Note: the PDK is modified. The flow below ran on ASAP7 with modified .lib files, in which the cells' delays, pin capacitances and power were randomly rescaled. The results are therefore not those of the original ASAP7. The other PDK files (.lef, .gds, wire RC) are unchanged.

**src/rtl/hamming_pkg.sv**
```systemverilog
// Shared helpers for the Hamming SEC / SECDED decoder family.
// Build option: define HAMMING_SECDED_EN to append an overall-parity bit to
// the codeword and enable double-error detection.
package hamming_pkg;

`ifdef HAMMING_SECDED_EN
    localparam int SECDED_W = 1;
`else
    localparam int SECDED_W = 0;
`endif

    // True when PAR_W parity bits can address every position plus "no error".
    function automatic bit par_w_ok(input int data_w, input int par_w);
        return (32'sd1 <<< par_w) >= (data_w + par_w + 32'sd1);
    endfunction

    // True when Hamming position p is a parity position (power of two).
    function automatic bit is_pow2(input int p);
        return (p > 32'sd0) && ((p & (p - 32'sd1)) == 32'sd0);
    endfunction

    // Codeword bit index (position - 1) holding data bit i; data fills the
    // non-power-of-two positions in ascending order, LSB first.
    function automatic int data_bit_idx(input int i);
        int cnt;
        int idx;
        bit found;
        cnt   = 32'sd0;
        idx   = 32'sd0;
        found = 1'b0;
        for (int p = 1; p < 256; p++) begin
            if (!found && !is_pow2(p)) begin
                if (cnt == i) begin
                    idx   = p - 32'sd1;
                    found = 1'b1;
                end else begin
                    cnt = cnt + 32'sd1;
                end
            end else begin
                cnt = cnt;
            end
        end
        return idx;
    endfunction

    // Total received codeword width, including the optional overall parity bit.
    function automatic int cw_width(input int data_w, input int par_w);
        return data_w + par_w + SECDED_W;
    endfunction

endpackage

```
**src/rtl/hamming_syndrome.sv**
```systemverilog
// Combinational Hamming syndrome and overall parity of a codeword.
// Shared by the decoder and the encoder-side checker.
module hamming_syndrome
    import hamming_pkg::*;
#(
    parameter int DATA_W = 8,
    parameter int PAR_W  = 4,
    parameter int CW     = cw_width(DATA_W, PAR_W)
) (
    input  logic [CW-1:0]    code,
    output logic [PAR_W-1:0] syn,
    output logic             op
);

    localparam int N = DATA_W + PAR_W;

    // XOR of the Hamming positions of every set bit in positions 1..N.
    function automatic logic [PAR_W-1:0] calc_syn(input logic [CW-1:0] c);
        logic [PAR_W-1:0] s;
        s = {PAR_W{1'b0}};
        for (int p = 1; p <= N; p++) begin
            if (c[p-1]) begin
                s = s ^ PAR_W'(p);
            end else begin
                s = s;
            end
        end
        return s;
    endfunction

    // Even parity over the whole codeword (overall parity bit included).
    function automatic logic calc_op(input logic [CW-1:0] c);
        return ^c;
    endfunction

    // Evaluate both checks on the incoming codeword.
    always_comb begin
        syn = calc_syn(code);
        op  = calc_op(code);
    end

endmodule

```
**src/rtl/hamming_secded_dec.sv**
```systemverilog
// Pipelined streaming Hamming decoder: S1 captures the codeword with its
// syndrome, S2 registers corrected data and flags. Saturating counters track
// corrected and uncorrectable words on the output handshake.
// Build option: HAMMING_SECDED_EN adds the overall-parity bit and
// double-error detection; without it the decoder is single-error-correct only.
module hamming_secded_dec
    import hamming_pkg::*;
#(
    parameter  int DATA_W = 8,
    parameter  int PAR_W  = 4,
    parameter  int CNT_W  = 16,
    localparam int N      = DATA_W + PAR_W,
    localparam int CW     = cw_width(DATA_W, PAR_W)
) (
    input  logic              clk,
    input  logic              rst,
    input  logic              in_valid,
    output logic              in_ready,
    input  logic [CW-1:0]     in_code,
    output logic              out_valid,
    input  logic              out_ready,
    output logic [DATA_W-1:0] out_data,
    output logic [PAR_W-1:0]  out_syndrome,
    output logic              out_corrected,
    output logic              out_uncorrectable,
    output logic [CNT_W-1:0]  err_corr_cnt,
    output logic [CNT_W-1:0]  err_uncorr_cnt,
    input  logic              cnt_clr
);

    if (!par_w_ok(DATA_W, PAR_W)) begin : g_bad_par_w
        $error("hamming_secded_dec: PAR_W too small for DATA_W");
    end

    localparam logic [PAR_W-1:0] SYN_ZERO = {PAR_W{1'b0}};
    localparam logic [PAR_W-1:0] N_SYN    = PAR_W'(N);
    localparam logic [CNT_W-1:0] CNT_MAX  = {CNT_W{1'b1}};
    localparam logic [CNT_W-1:0] CNT_ONE  = CNT_W'(1'b1);

    logic [PAR_W-1:0]  in_syn_s;
    logic              in_op_s;
    logic              s1_load_s;
    logic              s2_load_s;
    logic              s1_valid_r;
    logic [N-1:0]      s1_code_r;
    logic [PAR_W-1:0]  s1_syn_r;
`ifdef HAMMING_SECDED_EN
    logic              s1_op_r;
`else
    logic              op_unused_s;
    assign op_unused_s = in_op_s;
`endif
    logic              flip_s;
    logic              corr_s;
    logic              unc_s;
    logic [N-1:0]      fixed_s;
    logic [DATA_W-1:0] data_s;
    logic              s2_valid_r;
    logic [DATA_W-1:0] s2_data_r;
    logic [PAR_W-1:0]  s2_syn_r;
    logic              s2_corr_r;
    logic              s2_unc_r;
    logic [CNT_W-1:0]  corr_cnt_r;
    logic [CNT_W-1:0]  unc_cnt_r;
    logic              out_hs_s;

    hamming_syndrome #(
        .DATA_W (DATA_W),
        .PAR_W  (PAR_W),
        .CW     (CW)
    ) u_syndrome (
        .code (in_code),
        .syn  (in_syn_s),
        .op   (in_op_s)
    );

    // A stage may load when it is empty or its content moves on this cycle.
    assign s2_load_s = !s2_valid_r || out_ready;
    assign s1_load_s = !s1_valid_r || s2_load_s;
    assign in_ready  = s1_load_s;
    assign out_hs_s  = s2_valid_r && out_ready;

    // S1: capture the Hamming part of the codeword with its syndrome.
    always_ff @(posedge clk) begin
        if (rst) begin
            s1_valid_r <= 1'b0;
            s1_code_r  <= {N{1'b0}};
            s1_syn_r   <= SYN_ZERO;
`ifdef HAMMING_SECDED_EN
            s1_op_r    <= 1'b0;
`endif
        end else if (s1_load_s) begin
            s1_valid_r <= in_valid;
            s1_code_r  <= in_code[N-1:0];
            s1_syn_r   <= in_syn_s;
`ifdef HAMMING_SECDED_EN
            s1_op_r    <= in_op_s;
`endif
        end else begin
            s1_valid_r <= s1_valid_r;
            s1_code_r  <= s1_code_r;
            s1_syn_r   <= s1_syn_r;
`ifdef HAMMING_SECDED_EN
            s1_op_r    <= s1_op_r;
`endif
        end
    end

    // Classify the word from its syndrome (and overall parity when present).
    always_comb begin
        flip_s = 1'b0;
        corr_s = 1'b0;
        unc_s  = 1'b0;
`ifdef HAMMING_SECDED_EN
        if (s1_syn_r == SYN_ZERO) begin
            // Only the overall parity bit itself can be wrong here.
            corr_s = s1_op_r;
        end else if (s1_op_r) begin
            if (s1_syn_r <= N_SYN) begin
                flip_s = 1'b1;
                corr_s = 1'b1;
            end else begin
                unc_s = 1'b1;
            end
        end else begin
            // Non-zero syndrome with even overall parity: double error.
            unc_s = 1'b1;
        end
`else
        if (s1_syn_r == SYN_ZERO) begin
            corr_s = 1'b0;
        end else if (s1_syn_r <= N_SYN) begin
            flip_s = 1'b1;
            corr_s = 1'b1;
        end else begin
            unc_s = 1'b1;
        end
`endif
    end

    // Flip the bit at the syndrome position when a correction applies.
    always_comb begin
        fixed_s = s1_code_r;
        for (int p = 1; p <= N; p++) begin
            fixed_s[p-1] = s1_code_r[p-1] ^ (flip_s && (s1_syn_r == PAR_W'(p)));
        end
    end

    for (genvar i = 0; i < DATA_W; i++) begin : g_extract
        assign data_s[i] = fixed_s[data_bit_idx(i)];
    end

    // S2: register corrected payload and flags; hold while stalled.
    always_ff @(posedge clk) begin
        if (rst) begin
            s2_valid_r <= 1'b0;
            s2_data_r  <= {DATA_W{1'b0}};
            s2_syn_r   <= SYN_ZERO;
            s2_corr_r  <= 1'b0;
            s2_unc_r   <= 1'b0;
        end else if (s2_load_s) begin
            s2_valid_r <= s1_valid_r;
            s2_data_r  <= data_s;
            s2_syn_r   <= s1_syn_r;
            s2_corr_r  <= corr_s;
            s2_unc_r   <= unc_s;
        end else begin
            s2_valid_r <= s2_valid_r;
            s2_data_r  <= s2_data_r;
            s2_syn_r   <= s2_syn_r;
            s2_corr_r  <= s2_corr_r;
            s2_unc_r   <= s2_unc_r;
        end
    end

    // Saturating error counters; clear beats a same-cycle increment.
    always_ff @(posedge clk) begin
        if (rst || cnt_clr) begin
            corr_cnt_r <= {CNT_W{1'b0}};
            unc_cnt_r  <= {CNT_W{1'b0}};
        end else begin
            if (out_hs_s && s2_corr_r && (corr_cnt_r != CNT_MAX)) begin
                corr_cnt_r <= corr_cnt_r + CNT_ONE;
            end else begin
                corr_cnt_r <= corr_cnt_r;
            end
            if (out_hs_s && s2_unc_r && (unc_cnt_r != CNT_MAX)) begin
                unc_cnt_r <= unc_cnt_r + CNT_ONE;
            end else begin
                unc_cnt_r <= unc_cnt_r;
            end
        end
    end

    assign out_valid         = s2_valid_r;
    assign out_data          = s2_data_r;
    assign out_syndrome      = s2_syn_r;
    assign out_corrected     = s2_corr_r;
    assign out_uncorrectable = s2_unc_r;
    assign err_corr_cnt      = corr_cnt_r;
    assign err_uncorr_cnt    = unc_cnt_r;

endmodule
```
**config.mk**
```make
export PLATFORM = asap7
export DESIGN_NAME = hamming_secded_dec
export DESIGN_NICKNAME = d
export VERILOG_FILES = /design/src/rtl/hamming_pkg.sv /design/src/rtl/hamming_syndrome.sv /design/src/rtl/hamming_secded_dec.sv
export SDC_FILE = /design/constraint.sdc
export NUM_CORES = 1
export LEC_CHECK = 0
export BC_NLDM_LIB_FILES = /design/modified/asap7sc7p5t_AO_RVT_FF_nldm_211120.lib /design/modified/asap7sc7p5t_INVBUF_RVT_FF_nldm_220122.lib /design/modified/asap7sc7p5t_OA_RVT_FF_nldm_211120.lib /design/modified/asap7sc7p5t_SIMPLE_RVT_FF_nldm_211120.lib /design/modified/asap7sc7p5t_SEQ_RVT_FF_nldm_220123.lib
export BUFFER_PORTS_ARGS = -buffer_cell BUFx2_ASAP7_75t_R
export CAP_MARGIN = 20
export CORE_ASPECT_RATIO = 1.4
export CORE_MARGIN = 2.5
export CORE_UTILIZATION = 25
export CORNER = BC
export DETAILED_ROUTE_END_ITERATION = 16
export GPL_ROUTABILITY_DRIVEN = 1
export PLACE_DENSITY_LB_ADDON = 0.05
export SLEW_MARGIN = 0
export SYNTH_ARGS = -nofsm -noshare
export SYNTH_HDL_FRONTEND = slang
export SYNTH_HIERARCHICAL = 1
export SYNTH_MINIMUM_KEEP_SIZE = 0
export SYNTH_SLANG_ARGS = --single-unit
```
**constraint.sdc**
```tcl
# times in ps, capacitances in fF
create_clock -name clk -period 394 [get_ports clk]
set_input_delay 118.2 -clock clk [delete_from_list [all_inputs] [get_ports clk]]
set_output_delay 118.2 -clock clk [all_outputs]
set_load 2 [all_outputs]
```
**asap7_excerpts/config.mk**
```make
# From asap7/config.mk (excerpt)
# A value set with ?= is a default, which the design's own settings replace.
export DONT_USE_CELLS          = *x1p*_ASAP7* *xp*_ASAP7*
export DONT_USE_CELLS          += SDF* ICG*
export PLACE_DENSITY ?= 0.60
export MIN_ROUTING_LAYER       ?= M2
export MIN_CLK_ROUTING_LAYER   ?= M4
export MAX_ROUTING_LAYER       ?= M7
```
**asap7_excerpts/tech.lef**
```lef
# From asap7/lef/asap7_tech_1x_201209.lef (excerpt)
LAYER M1
  TYPE ROUTING ;
  DIRECTION VERTICAL ;
  PITCH 0.036 ;
  WIDTH 0.018 ;
END M1
LAYER M2
  TYPE ROUTING ;
  DIRECTION HORIZONTAL ;
  WIDTH 0.018 ;
  PITCH 0.045 0.036 ;
END M2
LAYER M3
  TYPE ROUTING ;
  DIRECTION VERTICAL ;
  PITCH 0.036 ;
  WIDTH 0.018 ;
END M3
LAYER M4
  TYPE ROUTING ;
  DIRECTION HORIZONTAL ;
  PITCH 0.048 ;
  WIDTH 0.024 ;
END M4
LAYER M5
  TYPE ROUTING ;
  DIRECTION VERTICAL ;
  PITCH 0.048 ;
  WIDTH 0.024 ;
END M5
LAYER M6
  TYPE ROUTING ;
  DIRECTION HORIZONTAL ;
  PITCH 0.064 ;
  WIDTH 0.032 ;
END M6
LAYER M7
  TYPE ROUTING ;
  DIRECTION VERTICAL ;
  PITCH 0.064 ;
  WIDTH 0.032 ;
  TYPE ROUTING ;
  DIRECTION VERTICAL ;
END M7
# From asap7/lef/asap7sc7p5t_28_R_1x_220121a.lef (excerpt)
SITE asap7sc7p5t
  CLASS CORE ;
  SIZE 0.054 BY 0.270 ;
END asap7sc7p5t
```
**asap7_excerpts/setRC.tcl**
```tcl
# From asap7/setRC.tcl (excerpt)
# Resistance in kohm and capacitance in fF, per um of wire. Final timing uses extracted values instead.
set_layer_rc -layer M2 -resistance 4.62311E-02 -capacitance 1.84542E-01
set_layer_rc -layer M3 -resistance 3.63251E-02 -capacitance 1.53955E-01
set_layer_rc -layer M4 -resistance 2.03083E-02 -capacitance 1.89434E-01
set_layer_rc -layer M5 -resistance 1.93005E-02 -capacitance 1.71593E-01
set_layer_rc -layer M6 -resistance 1.18619E-02 -capacitance 1.76146E-01
set_layer_rc -layer M7 -resistance 1.25311E-02 -capacitance 1.47030E-01
set_wire_rc -signal -resistance 3.23151E-02 -capacitance 1.73323E-01
set_wire_rc -clock -resistance 5.13971E-02 -capacitance 1.44549E-01
```
**asap7_excerpts/modified/cells.lib**
```liberty
/* modified .lib: these are not the original PDK's values */
/* Excerpt of the modified library that the flow read. Cells: for some kinds of gate, the type with
   the most total area after synthesis of the first run. It also covers part of the worst setup path
   after layout of the first run. Delay tables are given for some arcs of that path, cut to the rows
   and columns near its slews and loads. Further tables are examples, with their first few index
   points only. Units and nominal conditions, the same in each file, are given once. Other cells,
   attributes and tables are omitted. */
/* /design/modified/asap7sc7p5t_AO_RVT_FF_nldm_211120.lib (modified) */
library (asap7sc7p5t_AO_RVT_FF_nldm_211120) {
  delay_model : table_lookup;
  capacitive_load_unit (1,ff);
  leakage_power_unit : "1pW";
  time_unit : "1ps";
  voltage_unit : "1V";
  input_threshold_pct_fall : 50;
  input_threshold_pct_rise : 50;
  nom_voltage : 0.77;
  output_threshold_pct_fall : 50;
  output_threshold_pct_rise : 50;
  slew_lower_threshold_pct_fall : 10;
  slew_lower_threshold_pct_rise : 10;
  slew_upper_threshold_pct_fall : 90;
  slew_upper_threshold_pct_rise : 90;
  lu_table_template (delay_template_7x7_x1) {
    variable_1 : input_net_transition;
    variable_2 : total_output_net_capacitance;
  }
  cell (AO21x1_ASAP7_75t_R) {
    area : 0.08748;
    leakage_power () {
      value : 86.936;
    }
    pin (Y) {
      direction : output;
      function : "(A1 * A2) + (B)";
      timing () {
        related_pin : "A1";
        timing_sense : positive_unate;
        timing_type : combinational;
        cell_rise (delay_template_7x7_x1) {
          index_1 ("5, 10");
          index_2 ("0.72, 1.44");
          values ( \
            "15.2588, 18.0737", \
            "16.3453, 19.1648" \
          );
        }
      }
    }
    pin (A1) {
      direction : input;
      capacitance : 0.79981;
      rise_capacitance : 0.79981;
      fall_capacitance : 0.78896;
    }
    pin (A2) {
      direction : input;
      capacitance : 0.818083;
      rise_capacitance : 0.818083;
      fall_capacitance : 0.817861;
    }
    pin (B) {
      direction : input;
      capacitance : 0.818457;
      rise_capacitance : 0.808595;
      fall_capacitance : 0.818457;
    }
  }
}
/* /design/modified/asap7sc7p5t_INVBUF_RVT_FF_nldm_220122.lib (modified) */
library (asap7sc7p5t_INVBUF_RVT_FF_nldm_211120) {
  lu_table_template (delay_template_7x7_x1) {
    variable_1 : input_net_transition;
    variable_2 : total_output_net_capacitance;
  }
  power_lut_template (power_template_7x7_x1) {
    variable_1 : input_transition_time;
    variable_2 : total_output_net_capacitance;
  }
  cell (BUFx2_ASAP7_75t_R) {
    area : 0.0729;
    leakage_power () {
      value : 103.505;
    }
    pin (Y) {
      direction : output;
      function : "A";
      timing () {
        related_pin : "A";
        timing_sense : positive_unate;
        timing_type : combinational;
        cell_fall (delay_template_7x7_x1) {
          index_1 ("5, 10, 20");
          index_2 ("1.44, 2.88, 5.76, 11.52, 23.04");
          values ( \
            "12.1895, 14.201, 17.6731, 23.9903, 36.2377", \
            "13.68, 15.693, 19.1385, 25.4538, 37.7148", \
            "16.5243, 18.5453, 21.9932, 28.2701, 40.5243" \
          );
        }
      }
    }
    pin (A) {
      direction : input;
      capacitance : 0.773236;
      rise_capacitance : 0.773236;
      fall_capacitance : 0.772786;
    }
  }
  cell (INVx1_ASAP7_75t_R) {
    area : 0.04374;
    leakage_power () {
      value : 31.3116;
    }
    pin (Y) {
      direction : output;
      function : "!A";
      timing () {
        related_pin : "A";
        timing_sense : negative_unate;
        timing_type : combinational;
        cell_fall (delay_template_7x7_x1) {
          index_1 ("20, 40");
          index_2 ("0.72, 1.44, 2.88");
          values ( \
            "8.78085, 11.989, 16.9435", \
            "11.0342, 15.3597, 22.0593" \
          );
        }
      }
      internal_power () {
        related_pin : "A";
        rise_power (power_template_7x7_x1) {
          index_1 ("5, 10, 20");
          index_2 ("0.72, 1.44, 2.88");
          values ( \
            "0.156114, 0.160783, 0.164614", \
            "0.150311, 0.153121, 0.155965", \
            "0.152338, 0.153436, 0.154352" \
          );
        }
      }
    }
    pin (A) {
      direction : input;
      capacitance : 0.923017;
      rise_capacitance : 0.922965;
      fall_capacitance : 0.923017;
    }
  }
}
/* /design/modified/asap7sc7p5t_OA_RVT_FF_nldm_211120.lib (modified) */
library (asap7sc7p5t_OA_RVT_FF_nldm_211120) {
  lu_table_template (delay_template_7x7_x1) {
    variable_1 : input_net_transition;
    variable_2 : total_output_net_capacitance;
  }
  cell (OA211x2_ASAP7_75t_R) {
    area : 0.11664;
    leakage_power () {
      value : 79.1064;
    }
    pin (Y) {
      direction : output;
      function : "(A1 * B * C) + (A2 * B * C)";
      timing () {
        related_pin : "A1";
        timing_sense : positive_unate;
        timing_type : combinational;
        cell_rise (delay_template_7x7_x1) {
          index_1 ("5, 10, 20");
          index_2 ("1.44, 2.88");
          values ( \
            "18.9718, 21.7986", \
            "20.3631, 23.0961", \
            "23.0419, 25.8412" \
          );
        }
      }
    }
    pin (A1) {
      direction : input;
      capacitance : 0.806337;
      rise_capacitance : 0.799592;
      fall_capacitance : 0.806337;
    }
    pin (A2) {
      direction : input;
      capacitance : 0.849924;
      rise_capacitance : 0.8494;
      fall_capacitance : 0.849924;
    }
    pin (B) {
      direction : input;
      capacitance : 0.651155;
      rise_capacitance : 0.651155;
      fall_capacitance : 0.641134;
    }
    pin (C) {
      direction : input;
      capacitance : 0.666419;
      rise_capacitance : 0.666419;
      fall_capacitance : 0.654322;
    }
  }
}
/* /design/modified/asap7sc7p5t_SIMPLE_RVT_FF_nldm_211120.lib (modified) */
library (asap7sc7p5t_SIMPLE_RVT_FF_nldm_250407) {
  lu_table_template (delay_template_7x7) {
    variable_1 : input_net_transition;
    variable_2 : total_output_net_capacitance;
  }
  power_lut_template (power_template_7x7) {
    variable_1 : input_transition_time;
    variable_2 : total_output_net_capacitance;
  }
  cell (AND2x2_ASAP7_75t_R) {
    area : 0.08748;
    cell_leakage_power : 116.065;
    leakage_power () {
      value : 116.065;
    }
    pin (Y) {
      direction : output;
      function : "(A * B)";
      timing () {
        related_pin : "A";
        timing_sense : positive_unate;
        timing_type : combinational;
        cell_rise (delay_template_7x7) {
          index_1 ("5, 10, 20");
          index_2 ("1.44, 2.88");
          values ( \
            "13.487, 15.7964", \
            "14.3872, 16.6944", \
            "15.9938, 18.3132" \
          );
        }
      }
    }
    pin (A) {
      direction : input;
      capacitance : 0.650356;
      rise_capacitance : 0.650356;
      fall_capacitance : 0.637371;
    }
    pin (B) {
      direction : input;
      capacitance : 0.663563;
      rise_capacitance : 0.66256;
      fall_capacitance : 0.663563;
    }
  }
  cell (NAND2x1_ASAP7_75t_R) {
    area : 0.08748;
    cell_leakage_power : 84.7064;
    leakage_power () {
      value : 84.7064;
    }
    pin (Y) {
      direction : output;
      function : "(!A) + (!B)";
      timing () {
        related_pin : "A";
        timing_sense : negative_unate;
        timing_type : combinational;
        cell_rise (delay_template_7x7) {
          index_1 ("5, 10, 20");
          index_2 ("0.72, 1.44");
          values ( \
            "11.8651, 14.9285", \
            "14.3728, 17.4545", \
            "18.8103, 22.4771" \
          );
        }
      }
    }
    pin (A) {
      direction : input;
      capacitance : 1.32715;
      rise_capacitance : 1.32715;
      fall_capacitance : 1.28573;
    }
    pin (B) {
      direction : input;
      capacitance : 1.32908;
      rise_capacitance : 1.3271;
      fall_capacitance : 1.32908;
    }
  }
  cell (NOR2x1_ASAP7_75t_R) {
    area : 0.08748;
    cell_leakage_power : 55.5062;
    leakage_power () {
      value : 55.5062;
    }
    pin (Y) {
      direction : output;
      function : "(!A * !B)";
      timing () {
        related_pin : "B";
        timing_sense : negative_unate;
        timing_type : combinational;
        cell_rise (delay_template_7x7) {
          index_1 ("10, 20");
          index_2 ("1.44, 2.88, 5.76");
          values ( \
            "12.2591, 17.2194, 26.9127", \
            "15.4733, 21.2789, 31.0203" \
          );
        }
      }
    }
    pin (A) {
      direction : input;
      capacitance : 1.34001;
      rise_capacitance : 1.29488;
      fall_capacitance : 1.34001;
    }
    pin (B) {
      direction : input;
      capacitance : 1.35815;
      rise_capacitance : 1.35815;
      fall_capacitance : 1.35574;
    }
  }
  cell (OR2x2_ASAP7_75t_R) {
    area : 0.08748;
    pin (Y) {
      direction : output;
      function : "(A) + (B)";
      timing () {
        related_pin : "B";
        timing_sense : positive_unate;
        timing_type : combinational;
        cell_fall (delay_template_7x7) {
          index_1 ("20, 40");
          index_2 ("1.44, 2.88");
          values ( \
            "31.1174, 34.7742", \
            "38.0337, 41.8239" \
          );
        }
      }
    }
    pin (A) {
      direction : input;
      capacitance : 0.729131;
      rise_capacitance : 0.713119;
      fall_capacitance : 0.729131;
    }
    pin (B) {
      direction : input;
      capacitance : 0.726493;
      rise_capacitance : 0.726493;
      fall_capacitance : 0.725768;
    }
  }
  cell (OR3x1_ASAP7_75t_R) {
    area : 0.08748;
    cell_leakage_power : 74.2628;
    leakage_power () {
      value : 74.2628;
    }
    pin (Y) {
      direction : output;
      function : "(A) + (B) + (C)";
    }
    pin (A) {
      direction : input;
      capacitance : 0.830193;
      rise_capacitance : 0.830193;
      fall_capacitance : 0.828633;
    }
    pin (B) {
      direction : input;
      capacitance : 0.778747;
      rise_capacitance : 0.763854;
      fall_capacitance : 0.778747;
    }
    pin (C) {
      direction : input;
      capacitance : 0.82076;
      rise_capacitance : 0.804117;
      fall_capacitance : 0.82076;
    }
  }
  cell (XNOR2x2_ASAP7_75t_R) {
    area : 0.16038;
    cell_leakage_power : 94.1626;
    leakage_power () {
      value : 94.1626;
    }
    pin (Y) {
      direction : output;
      function : "(A * B) + (!A * !B)";
      timing () {
        related_pin : "A";
        timing_sense : non_unate;
        timing_type : combinational;
        cell_rise (delay_template_7x7) {
          index_1 ("5, 10, 20");
          index_2 ("1.44, 2.88");
          values ( \
            "29.6515, 32.8939", \
            "31.3037, 34.5538", \
            "34.1954, 37.4414" \
          );
        }
      }
      internal_power () {
        related_pin : "B";
        rise_power (power_template_7x7) {
          index_1 ("5, 10");
          index_2 ("1.44, 2.88, 5.76");
          values ( \
            "1.99877, 2.03031, 2.05708", \
            "1.97967, 2.00933, 2.03773" \
          );
        }
      }
    }
    pin (A) {
      direction : input;
      capacitance : 1.46102;
      rise_capacitance : 1.45237;
      fall_capacitance : 1.46102;
    }
    pin (B) {
      direction : input;
      capacitance : 1.36936;
      rise_capacitance : 1.36936;
      fall_capacitance : 1.23959;
    }
  }
}
/* /design/modified/asap7sc7p5t_SEQ_RVT_FF_nldm_220123.lib (modified) */
library (asap7sc7p5t_SEQ_RVT_FF_nldm_220123) {
  lu_table_template (delay_template_7x7) {
    variable_1 : input_net_transition;
    variable_2 : total_output_net_capacitance;
  }
  power_lut_template (passive_power_template_7x1) {
    variable_1 : input_transition_time;
  }
  cell (DFFHQNx1_ASAP7_75t_R) {
    area : 0.2916;
    leakage_power () {
      value : 106.996;
    }
    pin (QN) {
      direction : output;
      function : "IQN";
      timing () {
        related_pin : "CLK";
        timing_sense : non_unate;
        timing_type : rising_edge;
        cell_rise (delay_template_7x7) {
          index_1 ("5, 10, 20");
          index_2 ("0.72, 1.44");
          values ( \
            "42.1936, 46.3577", \
            "44.1598, 48.2741", \
            "47.3646, 51.5312" \
          );
        }
      }
    }
    pin (CLK) {
      direction : input;
      capacitance : 0.52201;
      rise_capacitance : 0.517449;
      fall_capacitance : 0.52201;
      internal_power () {
        when : "(!D * !QN)";
        fall_power (passive_power_template_7x1) {
          index_1 ("5, 10, 20");
          values ( \
            "1.08031, 1.07159, 1.06383" \
          );
        }
      }
    }
    pin (D) {
      direction : input;
      capacitance : 0.62135;
      rise_capacitance : 0.62135;
      fall_capacitance : 0.619256;
    }
    ff (IQN,IQNN) {
      clocked_on : "CLK";
      next_state : "!D";
    }
  }
}
```
# results with the modified .lib
Word-level counts from Yosys, hierarchy flattened:

Cells that the tools add are included.

* register bits after elaboration: 64
* bits in latches: 0
* bits in writable memories: 0
* memory bits (read-only): 0
* bits of input ports: 17
* output and inout port bits: 48
* memories: 0

* add/sub/neg operators: 2
* multipliers: 0
* div/mod/pow operators: 0
* magnitude comparators: 1
* equal/unequal tests: 10
* shift-type cells: 0
* mux-type cells: 16
* bitwise logic cells: 19
* reductions and logical operators: 19

Operators by type and width (count)
* 16-bit by 1-bit adder with 16-bit output (second input constant): 2
* 16-bit != test (second input constant): 2
* 4-bit 2-to-1 mux: 5
* 4-bit == test (second input constant): 4
* 1-bit logical AND: 13
* 4-bit by 3-bit == test with 1-bit output (second input constant): 3
* 3-bit 2-to-1 mux: 4
* 2-bit inverter: 6
* 1-bit bitwise XOR: 8
* 3-bit inverter: 2
* 1-bit 2-to-1 mux: 5
* 4-bit by 2-bit == test with 1-bit output (second input constant): 1
* 4-bit less-or-equal comparator (second input constant): 1
* 4-bit zero test: 1
* 2-bit 2-to-1 mux: 2
* 1-bit logical OR: 3
* 1-bit inverter (first input constant): 3
* 1-bit zero test: 2

Longest topological paths before layout:

Gate-level depths: netlist of the first run.

* word-level depth: 20
* gate-level depth with buffers: 6

By module:

The synthesis of the first run kept the hierarchy.

Modules (own cells, without submodules)
* hamming_secded_dec: instances 1, cells each 333, area an instance 41.918 um^2
* hamming_syndrome: instances 1, cells each 19, area an instance 3.135 um^2

Least setup slack after synthesis of the first run:

Ideal clock, no wire load.

* kind: input-to-output
* start point: input out_ready
* end point: output in_ready
* data arrival time: 242.9 ps
* path slack: 32.9 ps
* cell stages on the path: 5
* path buffers: 2
* cells stage by stage: BUFx2 > OR2x2 > NOR2x1 > BUFx2 > INVx1

* word-level cells in the longest chain between the ends: 2

Ends and longest elaborated chain
* start: declaration: line hamming_secded_dec.sv:21 `input logic out_ready,`
* 1-bit logical OR: line hamming_secded_dec.sv:78 `assign s2_load_s = !s2_valid_r || out_ready;`
* 1-bit logical OR: line hamming_secded_dec.sv:79 `assign s1_load_s = !s1_valid_r || s2_load_s;`
* end: declaration: line hamming_secded_dec.sv:18 `output logic in_ready,`

Every way passes these cells.

Worst setup path in the final report of the first run:

Same ends and word-level chain as after synthesis.

The excerpt's cells in the synthesized netlist of the first run:

Cells by type
* DFFHQNx1: count 60, total area 17.496 um^2
* XNOR2x2: count 27, total area 4.330 um^2
* INVx1: count 57, total area 2.493 um^2
* AND2x2: count 28, total area 2.449 um^2
* OA211x2: count 21, total area 2.449 um^2
* NAND2x1: count 20, total area 1.750 um^2
* OR3x1: count 19, total area 1.662 um^2
* NOR2x1: count 16, total area 1.400 um^2
* AO21x1: count 11, total area 0.962 um^2
* BUFx2: count 12, total area 0.875 um^2
* OR2x2: count 5, total area 0.437 um^2
* types not in the excerpt (14): count 76, total area 8.748 um^2
* total: count 352, total area 45.052 um^2

Worst setup path after layout of the first run, arc by arc:

Loads are pin plus wire capacitance. Wire resistance can move a delay away from a plain table lookup.

* kind: input-to-output
* arrival at the input port: 118.2 ps

Arcs
* BUFx2: arc A to Y, transitions fall to fall, wire delay to the input 0.1 ps, input slew 0.4 ps, fanout 9, load capacitance 9.08 fF, cell delay 18.6 ps, arrival at the output 136.9 ps
* OR2x2: arc B to Y, transitions fall to fall, wire delay to the input 2.7 ps, input slew 26.7 ps, fanout 2, load capacitance 2.64 fF, cell delay 36.4 ps, arrival at the output 176.0 ps
* NOR2x1: arc B to Y, transitions fall to rise, wire delay to the input 0.3 ps, input slew 18.8 ps, fanout 2, load capacitance 2.47 fF, cell delay 19.0 ps, arrival at the output 195.4 ps
* INVx1: arc A to Y, transitions rise to fall, wire delay to the input 0.3 ps, input slew 33.2 ps, fanout 1, load capacitance 0.85 fF, cell delay 11.0 ps, arrival at the output 206.6 ps
* BUFx2: arc A to Y, transitions fall to fall, wire delay to the input 0.1 ps, input slew 13.5 ps, fanout 1, load capacitance 2.37 fF, cell delay 15.8 ps, arrival at the output 222.5 ps

* data arrival time: 222.9 ps
* required time: 275.8 ps
* path slack: 52.9 ps

# results with the modified .lib
==> reports/results.txt, run 1 <==
Logic gate share of total power = 13.9%
Switching share of power = 21.3%
Hold_buf cts = 0
Syn Std Cell Area = 44.6 um2
IO Count = 65
Worst path most repeated cell = BUFx2
Max IR drop VDD = 0.00319 V
Setup slack after layout = 52.9 ps
RSZ-0062 raised after global routing = no
Avg Cell Area, Syn = 0.128 um2
WL per Instance = 2.01 um
HP Class = reg2reg
ANT cells = 0
GRT Resource Usage Total = 3.87%
R2R Setup Slk = 66 ps
Required @ worst endpoint = 276 ps
Power Density = 13300 nW/um2
Vias in the first global route = 2962
CTS clk-pin slew, worst paths = 15 ps
Routability cong. = 0.494
Place WS = 41.8 ps
Clk sinks = 60
CP Launch Type = input pin
Setup CP Type = in2out
Filler cell count = 856
Sw Pwr = 153 uW
Largest fanout on the critical path = 9
Setup_tns = 0 ps
Arrival @ worst endpoint = 223 ps
Cts bufs inserted = 9
Nets = 435
Fin crit share = 86.6%
Fmax = 2.93 GHz
Vias/cell = 5.68
Slowest-stage cell, CP = OR2x2
Worst Tran Pin Value = 158 ps
Gr ovfl total = 0
Worst Setup End Kind = primary output
Worst path max stage delay = 36 ps
Slew margin rel. = 50.5%
Area of the core = 173 um2
Skew final = 3.22 ps
DR DRC count = 0
Pins Over Slew Limit = 0
Overall power = 720 uW
DRT antenna net count = 0
Synthesis Warnings = 33
Minimum clock period = 341 ps
Site Rows = 57
Die width = 16.3 um
Final setup fails = 0
Largest delay share family, worst path = simple AND/OR/NAND/NOR gates
Initial DRC Count = 44
Post-Syn Instances = 349
Inst Count DP = 521
H-tree Lvls = 3
Wire length on M4 = 87 um
Util after Layout = 31.3%
Share of cells above drive strength 1 = 42.8%
DRT M2 WL = 402 um
Routed vias = 3052
Crit-path cells = BUFx2 > OR2x2 > NOR2x1 > INVx1 > BUFx2
Sequential power share = 51.8%
Cts repair resizes = 0
Max-Cap Viols = 0
Root Buffer = BUFx4
M3 WL = 542 um
Die Ht = 20.8 um
First-pass iteration count of the detailed router = 3
Post-CTS Repair Setup Buffers = 0
Die area = 339 um2
Outcome = finished, final reports clean
Finished Cell Area = 54.1 um2
Finished Layout Cells = 537
Routed WL = 1080 um
CTS tree = done
Fin Hold WS = 60.1 ps
Internal power = 566 uW
Initial Util = 25.8%
Layout area overhead = 21.4%
Clk pwr share = 34.3%
Synthesized Nets = 366
Largest net degree at the start of global routing = 24
Worst path bufs/invs = 3
Dpl cell area = 52.2 um2
Clock buffer depth = 2
Pleak = 31.5 nW
Port bufs = 64
Detail Placement HPWL = 878 um
Clock latency on the worst-skew pair = 45 ps
Hold Fails Final Rpt = 0
Global-route wire length before repair = 1620 um
## registers in the layout (all words and copies together), names as in the netlist
name	cells
out_uncorrectable	1
out_data	8
out_syndrome	4
s1_code_r	8
err_corr_cnt	16
s1_syn_r	4
out_corrected	1
s1_valid_r	1
err_uncorr_cnt	16
out_valid	1
## cell usage in the layout (no fill, tap or decap), types with 16 or more instances in the layout
cell type,count
NAND2x1,20
NOR2x1,16
DFFHQNx1,60
OR3x1,19
AND2x2,28
BUFx2,65
XNOR2x2,26
INVx1,57
OA211x2,21
## layer usage
layer  GRT usage [%]  part of all wire (%)
M4              1.94                   8.1
M7                 0                     0
M2              7.16                    37
M5              1.45                   4.3
M3              8.20                    50
M6                 0                     0
## power by group through the flow
stage               Clock (mW)  Combinational (mW)  Sequential (mW)
floorplan                    0              0.0816            0.382
global placement             0               0.101            0.385
detailed placement           0               0.101            0.385
CTS                      0.250               0.101            0.373
global route             0.257               0.104            0.374
finish                   0.247              0.0998            0.373
## layout make-up
| cell class | instances | area, um2 | area share, % |
|---|---|---|---|
| Multi-Input combinational cell | 220 | 23.7 | 43.8 |
| Sequential cell | 60 | 17.5 | 32.3 |
| Timing Repair Buffer | 70 | 5.19 | 9.59 |
| Tap cell | 114 | 3.32 | 6.14 |
| Inverter | 57 | 2.49 | 4.61 |
| Clock buffer | 13 | 1.69 | 3.13 |
| Clock inverter | 3 | 0.219 | 0.404 |
## path summary, 6_finish.rpt
kind | endpoint | start | cells past startpoint
min | err_uncorr_cnt[15]$_SDFFE_PP0P_ | err_uncorr_cnt[15]$_SDFFE_PP0P_ | 1
min reg2reg | err_uncorr_cnt[15]$_SDFFE_PP0P_ | err_uncorr_cnt[15]$_SDFFE_PP0P_ | 1
max | in_ready | out_ready | 5
max reg2reg | err_uncorr_cnt[11]$_SDFFE_PP0P_ | err_uncorr_cnt[1]$_SDFFE_PP0P_ | 5
Power figures use the tool's default switching activity.
==> inputs of run 2 (changes only) <==
Settings changed: CTS_BUF_LIST from default to BUFx4_ASAP7_75t_R BUFx8_ASAP7_75t_R BUFx16f_ASAP7_75t_R.
# results with the modified .lib
==> run 2 against run 1 <==
Non-clock buffer count unchanged. Clock power decreased by 25%. Register-to-register slack about the same. Core utilization decreased by 0.29 points. Cell area decreased by 0.92%. Die area unchanged. Count of clock-buffer cells in the layout decreased by 3.
==> reports/results.txt, run 2 (synthesis gave the netlist of run 1 again) <==
Outcome = finished, final reports clean
Pins Over Slew Limit = 0
Worst Setup End Kind = primary output
Max-Cap Viols = 0
Hold_buf cts = 0
Initial DRC Count = 53
Clock latency on the worst-skew pair = 45 ps
Largest fanout on the critical path = 9
Clk sinks = 60
Root Buffer = BUFx4
Setup_tns = 0 ps
Worst hold endpoint = err_uncorr_cnt[15]$_SDFFE_PP0P_
Reg-to-reg endpoint = err_uncorr_cnt[11]$_SDFFE_PP0P_
Fmax = 2.93 GHz
CTS clk-pin slew, worst paths = 15 ps
Site Rows = 57
Die Ht = 20.8 um
Overall power = 659 uW
Skew final = 3.22 ps
First-pass iteration count of the detailed router = 2
Pleak = 30.8 nW
Most frequent cells in the layout = BUFx2, DFFHQNx1, INVx1, AND2x2, XNOR2x2
Detail Placement HPWL = 878 um
Worst Tran Pin Value = 159 ps
Largest net degree at the start of global routing = 24
Cts bufs inserted = 9
Die area = 339 um2
WL per Instance = 2.01 um
CTS tree = done
Commonest non-fill, non-tap cell in the layout = BUFx2
Area of the core = 173 um2
Arrival @ worst endpoint = 223 ps
CP Launch Type = input pin
Reg2reg start = err_uncorr_cnt[1]$_SDFFE_PP0P_
Nets = 435
Required @ worst endpoint = 276 ps
Vias in the first global route = 2963
Power Density = 12300 nW/um2
Layout area overhead = 20.3%
Die width = 16.3 um
Vias/cell = 5.69
Port bufs = 64
Post-CTS Repair Setup Buffers = 0
Hold Fails Final Rpt = 0
Global-route wire length before repair = 1620 um
Hold Startpoint = err_uncorr_cnt[15]$_SDFFE_PP0P_
HP Class = reg2reg
Routed vias = 3053
Setup CP Type = in2out
Path depth of the worst reg2reg path = 5
Clock buffer depth = 2
Minimum clock period = 341 ps
ANT cells = 0
H-tree Lvls = 3
GRT Resource Usage Total = 3.87%
Routability cong. = 0.494
Slew margin rel. = 50.4%
Final setup fails = 0
Routed WL = 1080 um
DR DRC count = 0
IO Count = 65
Cts repair resizes = 0
Max IR drop VDD = 0.00289 V
DRT antenna net count = 0
Fin crit share = 86.6%
R2R Setup Slk = 65 ps
Gr ovfl total = 0
Initial Util = 25.8%
RSZ-0062 raised after global routing = no
Hold Path Depth = 1
Share of cells above drive strength 1 = 42.8%
==> run 2: changes by cell type in the layout (fill, tap and decap cells not counted) <==
| cell | delta |
|---|---|
| BUFx4 | +1 |
| INVx2 | +3 |
| BUFx12 | -3 |
| BUFx2 | -1 |
==> run 2: power by group <==
group,internal (mW),switching (mW)
Combinational,0.0589,0.0409
Clock,0.0867,0.0990
Sequential,0.359,0.0138
Total,0.505,0.154
==> run 2: cell type report <==
class | instances | area, um2
Tap cell | 114 | 3.32
Timing Repair Buffer | 70 | 5.19
Clock inverter | 6 | 0.394
Sequential cell | 60 | 17.5
Clock buffer | 10 | 1.02
Fill cell | 862 | 119
Multi-Input combinational cell | 220 | 23.7
Inverter | 57 | 2.49
==> run 2: layer usage <==
layer	GRT usage, %	routed length (um)	vias up
M7	0	0	-
M6	0	0	0
M5	1.45	46	0
M4	1.94	88	44
M3	8.20	543	109
M2	7.18	401	1614
M1	-	-	1286
==> run 2: critical path, stage by stage <==
cell and delay (ps):
BUFx2 19, OR2x2 37, NOR2x1 19, INVx1 11, BUFx2 16
==> run 2: through the flow <==
stage / hold slack, ps / std cells / setup slack, ps / area (um2) / utilization (%)
2_1_floorplan: 56.0 / 349 / 32.9 / 44.6 / -
3_3_place_gp: 59.3 / 521 / 42.8 / 52.2 / 30.2
3_5_place_dp: 60.3 / 521 / 41.8 / 52.2 / 30.2
4_1_cts: 60.8 / 537 / 53.6 / 53.6 / 31.0
5_1_grt: 62.0 / 537 / 49.9 / 53.6 / 31.0
6_report: 60.0 / 537 / 52.6 / 53.6 / 31.0
==> run 2: how the worst max path moves through the flow <==
stage / start / end / slack (ps) / cells after the start
after floorplan: out_ready / in_ready / 33 / 5
after global placement: out_ready / err_uncorr_cnt[11]$_SDFFE_PP0P_ / 43 / 6
after detailed placement: out_ready / err_uncorr_cnt[11]$_SDFFE_PP0P_ / 42 / 6
after CTS: out_ready / in_ready / 54 / 5
after global routing: out_ready / in_ready / 50 / 5
final: out_ready / in_ready / 53 / 5
==> inputs of run 3 (changes only) <==
--- a/config.mk
+++ b/config.mk
@@ -18,3 +18,3 @@
 export PLACE_DENSITY_LB_ADDON = 0.05
-export SLEW_MARGIN = 0
+export SLEW_MARGIN = 20
 export SYNTH_ARGS = -nofsm -noshare
--- a/constraint.sdc
+++ b/constraint.sdc
@@ -4,2 +4,2 @@
 set_output_delay 118.2 -clock clk [all_outputs]
-set_load 2 [all_outputs]
+set_load 5 [all_outputs]
# results with the modified .lib
==> run 3 against run 2 <==
Critical endpoint unchanged. Count of clock-buffer cells in the layout is 2 higher. Critical path depth stayed put. Via count is 0.36% lower. Sequential power hardly changed. Register-to-register slack worse by 3 ps. Clock skew is 0.53 ps lower.
==> reports/results.txt, run 3 (synthesis gave the netlist of run 1 again) <==
Initial Util = 25.8%
Util after Layout = 31.0%
Inst Count DP = 521
Commonest non-fill, non-tap cell in the layout = BUFx2
Post-CTS Repair Setup Buffers = 0
Clock buffer depth = 2
Clk sinks = 60
Internal power = 518 uW
Sw Pwr = 147 uW
Site Rows = 57
Crit path from = out_ready
Clk pwr share = 27.9%
Detail Placement HPWL = 880 um
Vias in the first global route = 3002
Crit-path cells = BUFx2 > OR2x2 > NOR2x1 > INVx1 > BUFx2
Minimum clock period = 343 ps
IO Count = 65
Hold Fails Final Rpt = 0
HP Class = reg2reg
GR Util M4 = 2.05%
Max IR drop VDD = 0.00332 V
Vias/cell = 5.66
Slowest-stage cell, CP = OR2x2
Setup slack after layout = 51.3 ps
Place WS = 41.2 ps
Pins Over Slew Limit = 0
Power Density = 12400 nW/um2
Grt M2 use = 7.24%
Global-route wire length before repair = 1640 um
Grt M3 use = 8.04%
Global routing's busiest layer = M3
Largest fanout on the critical path = 9
DRT antenna net count = 0
Clock latency on the worst-skew pair = 44 ps
Die area = 339 um2
Port bufs = 64
Nets = 435
Outcome = finished, final reports clean
Worst Setup End Kind = primary output
Arrival @ worst endpoint = 225 ps
CP Launch Type = input pin
WL per Instance = 2.02 um
Final setup fails = 0
Fmax = 2.92 GHz
DR DRC count = 0
Reg2reg start = err_uncorr_cnt[4]$_SDFFE_PP0P_
Die width = 16.3 um
CTS tree = done
Cts bufs inserted = 9
Pleak = 30.9 nW
Sequential power share = 56.2%
H-tree Lvls = 3
Most frequent cells in the layout = BUFx2, INVx1, DFFHQNx1, AND2x2, XNOR2x2
Slew margin rel. = 51.2%
Finished Layout Cells = 537
Gr ovfl total = 0
Routed WL = 1080 um
Largest net degree at the start of global routing = 24
Required @ worst endpoint = 276 ps
Fin crit share = 87.0%
Skew final = 2.69 ps
Layout area overhead = 20.3%
Setup CP Type = in2out
Initial DRC Count = 31
Hold_buf cts = 0
Routability cong. = 0.493
Root Buffer = BUFx4
Hold Startpoint = err_uncorr_cnt[15]$_SDFFE_PP0P_
Worst path most repeated cell = BUFx2
Switching share of power = 22.1%
Share of cells above drive strength 1 = 42.1%
Cts repair resizes = 0
Area of the core = 173 um2
First-pass iteration count of the detailed router = 3
Logic gate share of total power = 15.9%
Setup_tns = 0 ps
Die Ht = 20.8 um
RSZ-0062 raised after global routing = no
Max-Cap Viols = 0
Worst Tran Pin Value = 156 ps
GRT Resource Usage Total = 3.91%
R2R Setup Slk = 63 ps
CTS clk-pin slew, worst paths = 14 ps
ANT cells = 0
Worst path max stage delay = 37 ps
Routed vias = 3042
-- run 3: through the flow --
stage / hold WS, ps / total power [mW] / area (um2)
3_5_place_dp: 60.0 / 0.492 / 52.2
5_1_grt: 61.8 / 0.681 / 53.6
4_1_cts: 60.5 / 0.671 / 53.6
3_3_place_gp: 59.9 / 0.492 / 52.2
6_report: 59.7 / 0.665 / 53.6
2_1_floorplan: 56.0 / 0.470 / 44.6
-- run 3: path summary, 6_finish.rpt --
kind	end	cells after the start
worst min register to register	err_uncorr_cnt[15]$_SDFFE_PP0P_	1
worst max-delay path	in_ready	5
worst max register to register	err_uncorr_cnt[11]$_SDFFE_PP0P_	5
worst min-delay path	err_uncorr_cnt[15]$_SDFFE_PP0P_	1
-- run 3: cell type report --
cell class              count  area, um2
flip-flops and latches     60       17.5
well taps                 114       3.32
inverters                  57       2.49
repair buffers             70       5.19
clock buffers              12       1.22
fillers                   893        119
clock inverters             4      0.190
multi-input cells         220       23.7
-- run 3: per-layer routing --
metal | vias to the layer above | wire [um] | share of wire, %
M1 | 1286 | - | -
M2 | 1603 | 398 | 37
M3 | 108 | 540 | 50
M4 | 45 | 89 | 8.2
M5 | 0 | 55 | 5.1
M6 | 0 | 0 | 0
M7 | - | 0 | 0
-- run 3: critical path: cells and delay by family --
kind | cells | cell delay (ps)
AND/OR/NAND/NOR | 2 | 54
buffers and inverters | 3 | 49
-- run 3: power groups by stage --
stage,registers (mW),clock network (mW),logic (mW)
2_1_floorplan,0.382,0,0.0874
3_3_place_gp,0.385,0,0.107
3_5_place_dp,0.385,0,0.107
4_1_cts,0.374,0.190,0.107
5_1_grt,0.374,0.196,0.110
6_report,0.374,0.185,0.106
